File: src/rtl/psc_trigger_scheduler.sv
//==============================================================================
// Module : psc_trigger_scheduler
// Brief  : Free-running frame counter plus per-channel frame-aligned trigger
//          windows with a one-deep pending queue and sticky overrun flags.
// Rev    : 1.0 - initial multi-channel release
//==============================================================================
`default_nettype none

module psc_trigger_scheduler #(
  parameter int NUM_CH      = 4,
  parameter int FRAME_LEN   = 10,
  parameter int CNT_W       = 4,
  parameter int HOLD_FRAMES = 1
) (
  input  logic              clk,
  input  logic              reset,
  input  logic [NUM_CH-1:0] trigger_pulse,
  input  logic              miss_clear,
  output logic [CNT_W-1:0]  tx_counter,
  output logic              frame_start,
  output logic [NUM_CH-1:0] is_trigger,
  output logic [NUM_CH-1:0] trig_busy,
  output logic [NUM_CH-1:0] missed_pulse
);

  localparam int              HOLD_W    = (HOLD_FRAMES > 1) ? $clog2(HOLD_FRAMES) : 1;
  localparam logic [CNT_W-1:0]  LAST_SLOT = CNT_W'(FRAME_LEN - 1);
  localparam logic [HOLD_W-1:0] HOLD_LAST = HOLD_W'(HOLD_FRAMES - 1);

  typedef enum logic [1:0] {
    ST_IDLE = 2'd0,
    ST_WAIT = 2'd1,
    ST_LOAD = 2'd2
  } state_t;

  logic [CNT_W-1:0] cnt;
  logic             tx_done;

  assign tx_done     = (cnt == LAST_SLOT);
  assign tx_counter  = cnt;
  assign frame_start = (cnt == '0);

  always_ff @(posedge clk) begin
    if (reset) begin
      cnt <= '0;
    end else if (tx_done) begin
      cnt <= '0;
    end else begin
      cnt <= cnt + 1'b1;
    end
  end

  for (genvar ch = 0; ch < NUM_CH; ch++) begin : g_ch
    state_t            state, state_nx;
    logic [HOLD_W-1:0] hold, hold_nx;
    logic              pend, pend_nx;
    logic              miss, miss_set;
    logic              pulse;

    assign pulse = trigger_pulse[ch];

    always_comb begin
      state_nx = state;
      hold_nx  = hold;
      pend_nx  = pend;
      miss_set = 1'b0;
      case (state)
        ST_IDLE: begin
          if (pulse) state_nx = ST_WAIT;
        end
        ST_WAIT: begin
          if (pulse) begin
            if (pend) miss_set = 1'b1;
            else      pend_nx  = 1'b1;
          end
          if (tx_done) begin
            state_nx = ST_LOAD;
            hold_nx  = '0;
          end
        end
        ST_LOAD: begin
          if (tx_done && (hold == HOLD_LAST)) begin
            // A pulse arriving as the queued one is consumed re-arms the queue
            if (pend) begin
              state_nx = ST_WAIT;
              pend_nx  = pulse;
            end else if (pulse) begin
              state_nx = ST_WAIT;
            end else begin
              state_nx = ST_IDLE;
            end
          end else begin
            if (tx_done) hold_nx = hold + 1'b1;
            if (pulse) begin
              if (pend) miss_set = 1'b1;
              else      pend_nx  = 1'b1;
            end
          end
        end
        default: begin
          state_nx = ST_IDLE;
          hold_nx  = '0;
          pend_nx  = 1'b0;
        end
      endcase
    end

    always_ff @(posedge clk) begin
      if (reset) begin
        state <= ST_IDLE;
        hold  <= '0;
        pend  <= 1'b0;
        miss  <= 1'b0;
      end else begin
        state <= state_nx;
        hold  <= hold_nx;
        pend  <= pend_nx;
        miss  <= miss_set | (miss & ~miss_clear);
      end
    end

    assign is_trigger[ch]   = (state == ST_LOAD);
    assign trig_busy[ch]    = (state != ST_IDLE);
    assign missed_pulse[ch] = miss;
  end

endmodule

`default_nettype wire
File: config.mk
export PLATFORM = asap7
export DESIGN_NAME = psc_trigger_scheduler
export DESIGN_NICKNAME = d
export VERILOG_FILES = /design/src/rtl/psc_trigger_scheduler.sv
export SDC_FILE = /design/constraint.sdc
export NUM_CORES = 1
export LEC_CHECK = 0
export ABC_CLOCK_PERIOD_IN_PS = 195
export BUFFER_PORTS_ARGS = -buffer_cell BUFx3_ASAP7_75t_R
export CORE_UTILIZATION = 39
export CORNER = TC
export DETAILED_ROUTE_END_ITERATION = 12
export HOLD_SLACK_MARGIN = 5.0
export SLEW_MARGIN = 20
export SYNTH_ARGS = -nofsm -noshare
export SYNTH_HDL_FRONTEND = slang
export SYNTH_SLANG_ARGS = --single-unit
File: constraint.sdc
# times in ps, capacitances in fF
create_clock -name clk -period 195 [get_ports clk]
set_input_delay 9.75 -clock clk [delete_from_list [all_inputs] [get_ports clk]]
set_output_delay 9.75 -clock clk [all_outputs]
set_load 5 [all_outputs]
==> results.py, run 1 <==
metrics = {
    "sta": {
        "finalCritPeriodShare_pct": 109,
        "setup_violations": 20,
        "fmax_mhz": 4720,
        "rsz0062_at_grt": "yes",
        "hold_viol": 0,
        "worstMarginPinSlew_ps": 103,
        "maxSlewViolCount": 0,
        "fin_skew_ps": 4.55,
        "setup_slack_ps": -16.7,
        "final.setup.tns_ps": -167,
        "relSlewSlack_pct": 67.7,
        "fin_crit_ps": 212,
    },
    "die": {
        "std_cell_rows": 26,
        "die_width_microns": 9.14,
        "ios": 24,
        "start_util_pct": 40.0,
        "die_area_sq_um": 83.4,
        "die_y_microns": 9.14,
        "core_region_area_sq_um": 49.7,
    },
    "yosys": {
        "synth_fp_nets": 171,
        "synth.area.top_cells": "DFFHQNx1 35%, AND3x1 6.2%, INVx1 5.7%, AND2x2 4.8%, OA21x2 4.6%",
        "yosysWarnings": 1,
        "synthesis.area_sq_um": 19.9,
        "seq_area_frac_synth_pct": 35.2,
        "synth_cells": 164,
        "synth_seq_cells": 24,
        "synth_area_leader_cell": "DFFHQNx1",
        "syn_area_per_cell_sq_um": 0.121,
        "synth_top_area_share_pct": 35.2,
        "synth_cell_types": 32,
    },
    "worst_setup_path": {
        "r2r-end": "g_ch[1].pend$_SDFFE_PP0N_",
        "cp.arrival_ps": 247,
        "critPathBufInv": 1,
        "r2r-start": "tx_counter[2]$_SDFF_PP0_",
        "cp_slowest_stage_delay_ps": 64,
        "ff2ff_setup_slack_ps": -17,
        "reg2regPathDepth": 5,
        "critPathRequiredTime_ps": 230,
        "path_cells": "AND2x4, BUFx3, AND3x4, OA211x2, AOI211x1",
        "critPathKind": "register to register",
        "cpLargestDelayFamily": "flip-flops",
        "crit_slowest_cell": "DFFHQNx1",
        "cp-end-kind": "register",
        "startpoint_type": "register",
        "crit_fanout": 5,
    },
    "hold_path": {
        "hp-start": "trigger_pulse[0]",
        "holdPathStages": 5,
        "hp-class": "primary input to register",
        "min_to": "g_ch[0].pend$_SDFFE_PP0N_",
    },
    "route": {
        "wl_m2_microns": 157,
        "detail-route-antenna-nets": 0,
        "drtIter0Drc": 16,
        "drcViolationCount": 0,
        "wl_per_cell_microns": 1.41,
        "dr_wl_m3_microns": 201,
        "finalWirelength_microns": 399,
        "dr.pass1.iters": 3,
        "num_vias": 1641,
        "dr_wl_m4_microns": 25,
        "vias_per_cell": 5.82,
    },
    "global_route": {
        "grt.overflow.total": 0,
        "grt_max_degree": 16,
        "gr-usage-all-layers_pct": 5.88,
        "grt_pass1_vias": 1587,
        "grt_pass1_wl_microns": 669,
    },
    "finish": {
        "drive_above_1_share_pct": 56.1,
        "final_util_pct": 57.3,
        "syn_to_final_growth_pct": 43.2,
        "layout_commonest_cell": "BUFx3",
        "fin_cells": 282,
        "diodes": 0,
        "final_cell_mix": "52 x BUFx3, 21 x DFFHQNx1, 20 x INVx1",
        "finalNetCount": 238,
        "fillCellCount": 284,
    },
    "placement": {
        "numPlacedInstances": 242,
        "pre_cts_ws_ps": -8.12,
        "io_buffers": 23,
        "hpwl_microns": 275,
        "gp_congestion": 0.490,
    },
    "power": {
        "powerDensity_nw_per_um2": 11100,
        "power_uw": 314,
        "p_leak_uw": 0.0308,
        "ir_worst_vdd_v": 0.00379,
    },
    "flow_run": {
        "cap_violations": 0,
    },
    "clock_tree": {
        "clock-sinks": 24,
        "clockBufferDepth": 2,
        "path_clk_slew_ps": 42,
        "root_buffer": "BUFx2",
        "cts_buffers": 3,
        "cts_tree": "done",
        "clock_latency_ps": 49,
        "htreeDepth": 1,
    },
    "status": {
        "violations": "negative setup slack",
        "status": "complete, but fails checks",
    },
}
[worst reg2reg max path: cells and delay by family (launching register included)]
family          cells  stage delay, ps
buf+inv             1              25
flops               1              64
compound gates      2              50
simple gates        2              59
[area by class of cell]
cell class	count	area, sq um	share of cell area, %
multi-input cells	102	11.4	40.0
flip-flops and latches	24	7.04	24.8
repair buffers	74	6.85	24.1
well taps	52	1.52	5.33
inverters	26	1.31	4.61
clock buffers	4	0.335	1.18
[cells in the mapped netlist]
library cell   n
OAI22x1        1
XOR2x2         1
AOI211x1       5
OR4x1          1
AO22x1         1
BUFx6f         1
OA211x2        4
AO221x1        1
AOI21x1        5
OA22x2         1
MAJx2          3
OA21x2         9
AND4x2         1
OR4x2          1
INVx1         26
DFFHQNx1      24
AND4x1         2
NOR2x1         4
NAND2x1        9
OR3x1          7
BUFx4f         1
AO32x1         2
BUFx3          1
AND2x2        11
BUFx2         10
AOI22x1        2
OR2x2          1
OA31x2         1
AND3x1        14
OAI21x1        3
AO21x1        10
NOR2x2         1
[routing by layer]
metal | share of wire (%) | up-vias | track usage, %
M1 | - | 685 | -
M2 | 39 | 871 | 12.8
M3 | 50 | 68 | 12.0
M4 | 6.3 | 17 | 1.77
M5 | 3.5 | 0 | 1.80
M6 | 0 | 0 | 0
M7 | 0 | - | 0
[metrics by stage]
stage	instance area (sq um)	hold slack, ps
2_1_floorplan	20.0	14.4
3_3_place_gp	23.8	34.3
3_5_place_dp	23.8	36.2
4_1_cts	27.2	5.85
5_1_grt	28.4	7.97
6_report	28.4	6.27
[where the power goes]
part	internal, uW	switching (uW)
clock	25.3	44.4
combinational	46.7	42.7
sequential	151	4.55
[registers in the layout, summed over array words and instances, names as in the netlist]
register    cells
g_ch.hold       4
g_ch.miss       4
g_ch.pend       4
tx_counter      4
g_ch.state      8
[logic make-up (layout without fill, tap and decap cells)]
kind of cell | Yosys count | count (layout) | synth area share [%]
xor+xnor | 1 | 1 | 0.808
simple gates | 52 | 53 | 23.7
compound gates | 45 | 45 | 27.1
buf+inv | 39 | 104 | 11.2
flops | 24 | 24 | 35.2
fa+ha+maj | 3 | 3 | 1.98
[timing repair]
item / in CTS / in global routing
gates cloned: 1 / 0
gates resized for setup: 25 / 13
hold buffers: 12 / 0
setup endpoints to repair: 23 / 32
endpoints found under the hold margin: 11 / 0
pin swaps: 12 / 12
setup buffers: 17 / 8
[worst max path at each step]
stage | start | endpoint | slack [ps] | depth (start not counted)
3_5_place_dp | tx_counter[0]$_SDFF_PP0_ | g_ch[3].pend$_SDFFE_PP0N_ | -8 | 4
2_1_floorplan | tx_counter[1]$_SDFF_PP0_ | g_ch[3].state[0]$_SDFFE_PP0P_ | -11 | 5
4_1_cts | tx_counter[2]$_SDFF_PP0_ | frame_start | -18 | 4
6_report | tx_counter[2]$_SDFF_PP0_ | g_ch[1].pend$_SDFFE_PP0N_ | -17 | 5
3_3_place_gp | tx_counter[0]$_SDFF_PP0_ | g_ch[3].state[0]$_SDFFE_PP0P_ | -6 | 4
5_1_grt | tx_counter[1]$_SDFF_PP0_ | frame_start | -23 | 4
Note: power is estimated with default switching activity, not from simulation.
==> run 2, diff against run 1 <==
ABC_CLOCK_PERIOD_IN_PS = 189   (was 195)
clock period = 189 ps   (was 195 ps; I/O delays follow)
==> results.py, run 2 (same netlist as run 1, synthesis figures left out) <==
metrics = {
    "status": {
        "status": "complete, but fails checks",
        "violations": "negative setup slack",
    },
    "global_route": {
        "grt.overflow.total": 0,
        "grt_max_degree": 14,
        "grt_pass1_vias": 1555,
        "gr-usage-all-layers_pct": 6.00,
        "grt_pass1_wl_microns": 678,
    },
    "worst_setup_path": {
        "crit_slowest_cell": "DFFHQNx1",
        "path_cells": "AND2x4, BUFx6f, AND3x1, BUFx3",
        "startpoint_type": "register",
        "cp.arrival_ps": 203,
        "cpLargestDelayFamily": "flip-flops",
        "crit_fanout": 2,
        "critPathKind": "register to output pin",
        "critPathRequiredTime_ps": 180,
        "critPathBufInv": 2,
        "cp_slowest_stage_delay_ps": 65,
        "r2r-start": "tx_counter[2]$_SDFF_PP0_",
        "r2r-end": "g_ch[2].state[0]$_SDFFE_PP0P_",
        "ff2ff_setup_slack_ps": -21,
        "reg2regPathDepth": 5,
        "cp-end-kind": "output pin",
    },
    "finish": {
        "fillCellCount": 258,
        "finalNetCount": 239,
        "syn_to_final_growth_pct": 45.5,
        "largest_reg_flops": 8,
        "diodes": 0,
        "final_util_pct": 58.2,
        "top_register": "g_ch.state",
        "layout_commonest_cell": "BUFx3",
        "final_area_sq_um": 28.9,
        "final_cell_mix": "45 x BUFx3, 22 x DFFHQNx1, 20 x INVx1",
        "fin_cells": 283,
        "drive_above_1_share_pct": 55.0,
    },
    "route": {
        "wl_per_cell_microns": 1.48,
        "drtIter0Drc": 26,
        "detail-route-antenna-nets": 0,
        "vias_per_cell": 5.90,
        "dr.pass1.iters": 3,
        "dr_wl_m3_microns": 213,
        "drcViolationCount": 0,
        "wl_m2_microns": 173,
        "dr_wl_m4_microns": 22,
        "num_vias": 1671,
        "finalWirelength_microns": 419,
    },
    "placement": {
        "io_buffers": 23,
        "place_area_sq_um": 23.8,
        "numPlacedInstances": 241,
        "gp_congestion": 0.528,
        "hpwl_microns": 279,
    },
    "sta": {
        "relSlewSlack_pct": 71.8,
        "finalCritPeriodShare_pct": 112,
        "rsz0062_at_grt": "yes",
        "final.setup.tns_ps": -334,
        "fin_crit_ps": 212,
        "setup_violations": 29,
        "hold_slack_ps": 7.47,
        "worstMarginPinSlew_ps": 90.4,
        "maxSlewViolCount": 0,
        "fmax_mhz": 4720,
        "hold_viol": 0,
        "setup_slack_ps": -23.1,
        "fin_skew_ps": 4.41,
    },
    "die": {
        "start_util_pct": 40.0,
        "die_y_microns": 9.14,
        "core_region_area_sq_um": 49.7,
        "std_cell_rows": 26,
        "ios": 24,
        "die_width_microns": 9.14,
        "die_area_sq_um": 83.4,
    },
    "hold_path": {
        "holdPathStages": 4,
        "hp-start": "trigger_pulse[2]",
        "min_to": "g_ch[2].miss$_SDFF_PP0_",
        "hp-class": "primary input to register",
    },
    "clock_tree": {
        "root_buffer": "BUFx2",
        "path_clk_slew_ps": 43,
        "clock_latency_ps": 50,
        "cts_buffers": 3,
        "cts_tree": "done",
        "htreeDepth": 1,
        "clock-sinks": 24,
        "clockBufferDepth": 2,
    },
    "flow_run": {
        "cap_violations": 0,
    },
    "power": {
        "p_leak_uw": 0.0319,
        "ir_worst_vdd_v": 0.00359,
        "powerDensity_nw_per_um2": 11500,
    },
}
-- run 2: cell count changes in the layout (fill, tap and decap cells not counted), sizes merged --
cell | previous run | this run
BUF | 78 | 79
-- run 2: where the power goes --
group          internal (uW)  total, uW  switching [uW]
clock network           26.1       73.4            47.3
logic                   52.5       98.1            45.6
registers                155        160            4.40
-- run 2: timing repair --
action	CTS	global route
pin swaps	16	9
hold buffers	12	0
endpoints found under the setup margin	32	35
endpoints found under the hold margin	11	0
gates resized for setup	31	13
setup buffers	20	5
cloned	1	0
-- run 2: cell type report --
cell class                      instances  area (sq um)  area share [%]
Clock buffer                            4         0.335            1.16
Inverter                               26          1.31            4.54
Multi-Input combinational cell        102          11.3            39.0
Sequential cell                        24          7.03            24.3
Tap cell                               52          1.52            5.25
Timing Repair Buffer                   75          7.44            25.7
-- run 2: worst max-delay path by stage --
stage,start,to,slack (ps),depth (start not counted)
floorplan,tx_counter[1]$_SDFF_PP0_,g_ch[3].state[0]$_SDFFE_PP0P_,-17,5
CTS,tx_counter[2]$_SDFF_PP0_,frame_start,-25,4
detailed placement,tx_counter[0]$_SDFF_PP0_,g_ch[3].state[0]$_SDFFE_PP0P_,-13,4
global route,tx_counter[1]$_SDFF_PP0_,frame_start,-28,4
global placement,tx_counter[0]$_SDFF_PP0_,g_ch[3].state[0]$_SDFFE_PP0P_,-12,4
finish,tx_counter[1]$_SDFF_PP0_,frame_start,-23,4
-- run 2: through the flow --
step	total power (uW)	setup WS [ps]
floorplan	215	-17.2
global placement	234	-12.3
detailed placement	235	-13.3
CTS	328	-24.9
global route	340	-28.4
finish	331	-23.1
-- run 2: per-layer routing --
metal  GRT usage (%)  vias to the layer above  part of all wire, %
M1                 -                      687                    -
M2              13.0                      907                   41
M3              12.6                       65                   51
M4              1.44                       12                  5.3
M5              1.85                        0                  2.1
M6                 0                        0                    0
M7                 0                        -                    0
-- run 2: worst min-delay path: stages --
cell and delay [ps]:
BUFx2 15, BUFx3 19, AND3x1 16, AO32x1 18
==> run 3, diff against run 2 <==
PLACE_DENSITY_LB_ADDON = 0.05   (was not set)
==> results.py, run 3 (same netlist as run 1, synthesis figures left out) <==
metrics = {
    "worst_setup_path": {
        "critPathRequiredTime_ps": 180,
        "reg2regPathDepth": 4,
        "critPathKind": "register to output pin",
        "path_cells": "BUFx3, AND3x1, BUFx3",
        "cp-end-kind": "output pin",
        "crit_slowest_cell": "DFFHQNx1",
        "r2r-end": "g_ch[3].pend$_SDFFE_PP0N_",
        "r2r-start": "tx_counter[3]$_SDFF_PP0_",
        "startpoint_type": "register",
        "crit_fanout": 3,
        "cp_common_cell": "BUFx3",
        "cp.arrival_ps": 201,
        "ff2ff_setup_slack_ps": -20,
        "cp_slowest_stage_delay_ps": 73,
    },
    "status": {
        "status": "complete, but fails checks",
        "violations": "negative setup slack",
    },
    "finish": {
        "final_util_pct": 58.4,
        "drive_above_1_share_pct": 56.2,
        "largest_reg_flops": 8,
        "fillCellCount": 274,
        "finalNetCount": 241,
        "final_cell_mix": "49 x BUFx3, 22 x DFFHQNx1, 19 x INVx1",
        "top_register": "g_ch.state",
        "layout_commonest_cell": "BUFx3",
        "diodes": 0,
        "seqCellArea_sq_um": 7.03,
        "multi_input_area_sq_um": 11.2,
        "syn_to_final_growth_pct": 46.0,
    },
    "die": {
        "std_cell_rows": 26,
        "die_width_microns": 9.14,
        "die_y_microns": 9.14,
        "core_region_area_sq_um": 49.7,
        "die_area_sq_um": 83.4,
        "start_util_pct": 40.0,
        "ios": 24,
    },
    "hold_path": {
        "hp-class": "primary input to register",
        "hp-start": "trigger_pulse[2]",
        "min_to": "g_ch[2].miss$_SDFF_PP0_",
        "holdPathStages": 4,
    },
    "route": {
        "dr.pass1.iters": 3,
        "num_vias": 1633,
        "finalWirelength_microns": 410,
        "vias_per_cell": 5.73,
        "detail-route-antenna-nets": 0,
        "drtIter0Drc": 33,
        "wl_per_cell_microns": 1.44,
        "drcViolationCount": 0,
    },
    "power": {
        "powerDensity_nw_per_um2": 11300,
        "power_uw": 327,
        "ir_worst_vdd_v": 0.00261,
        "p_leak_uw": 0.0322,
    },
    "global_route": {
        "gr-usage-all-layers_pct": 5.79,
        "use_m4_pct": 1.68,
        "grt_util_m2_pct": 13.4,
        "grt.overflow.total": 0,
        "grt_pass1_wl_microns": 652,
        "grt-busiest-layer": "M2",
        "grt_max_degree": 14,
        "grt_pass1_vias": 1552,
        "use_m3_pct": 11.0,
    },
    "sta": {
        "setup_slack_ps": -21.8,
        "setup_violations": 25,
        "worstMarginPinSlew_ps": 78.7,
        "fmax_mhz": 4740,
        "relSlewSlack_pct": 75.4,
        "final.setup.tns_ps": -289,
        "rsz0062_at_grt": "yes",
        "hold_slack_ps": 6.49,
        "hold_viol": 0,
        "maxSlewViolCount": 0,
        "fin_crit_ps": 211,
        "finalCritPeriodShare_pct": 112,
        "fin_skew_ps": 4.37,
    },
    "placement": {
        "hpwl_microns": 281,
        "gp_congestion": 0.527,
        "pre_cts_ws_ps": -19.3,
        "io_buffers": 23,
    },
    "clock_tree": {
        "root_buffer": "BUFx2",
        "path_clk_slew_ps": 44,
        "htreeDepth": 1,
        "clock_latency_ps": 50,
        "clock-sinks": 24,
        "cts_tree": "done",
        "clockBufferDepth": 2,
        "cts_buffers": 3,
    },
    "flow_run": {
        "cap_violations": 0,
    },
}
run 3: final cells by class:
type	count	area share, %
multi-input cells	101	38.8
well taps	52	5.23
inverters	26	4.48
flip-flops and latches	24	24.2
repair buffers	78	26.1
clock buffers	4	1.16
run 3: power breakdown:
part | internal [uW] | total [uW] | switching, uW
sequential | 155 | 160 | 4.88
combinational | 49.3 | 92.4 | 43.1
clock | 26.1 | 74.5 | 48.3
total | 231 | 327 | 96.3
run 3: per-layer routing:
layer | up-vias | wire length (microns)
M1 | 690 | -
M2 | 862 | 173
M3 | 66 | 200
M4 | 15 | 24
M5 | 0 | 12
M6 | 0 | 0
M7 | - | 0
run 3: worst max-delay path by stage:
stage                             startpoint                       endpoint  slack, ps  cells past startpoint
detailed placement  tx_counter[3]$_SDFF_PP0_  g_ch[3].state[0]$_SDFFE_PP0P_        -19                      4
global route        tx_counter[0]$_SDFF_PP0_                    frame_start        -29                      3
floorplan           tx_counter[1]$_SDFF_PP0_  g_ch[3].state[0]$_SDFFE_PP0P_        -17                      5
global placement    tx_counter[3]$_SDFF_PP0_  g_ch[3].state[0]$_SDFFE_PP0P_        -16                      4
CTS                 tx_counter[0]$_SDFF_PP0_                    frame_start        -23                      3
finish              tx_counter[0]$_SDFF_PP0_                    frame_start        -22                      3
run 3: timing repair:
action | 4_1_cts | 5_1_grt
endpoints found under the setup margin | 29 | 34
setup buffers | 19 | 7
hold buffers | 13 | 0
endpoints found under the hold margin | 13 | 0
resized for setup | 30 | 12
pin swaps | 14 | 11
run 3: worst max-delay path, delay by kind of cell (launching register included):
family	cells	cell delay (ps)
flops	1	73
buf+inv	2	52
simple gates	1	25
run 3: metrics by stage:
stage	std cells	instance area [sq um]
3_5_place_dp	242	23.9
3_3_place_gp	242	23.9
4_1_cts	278	27.9
5_1_grt	285	29.0
2_1_floorplan	164	20.1
6_report	285	29.0
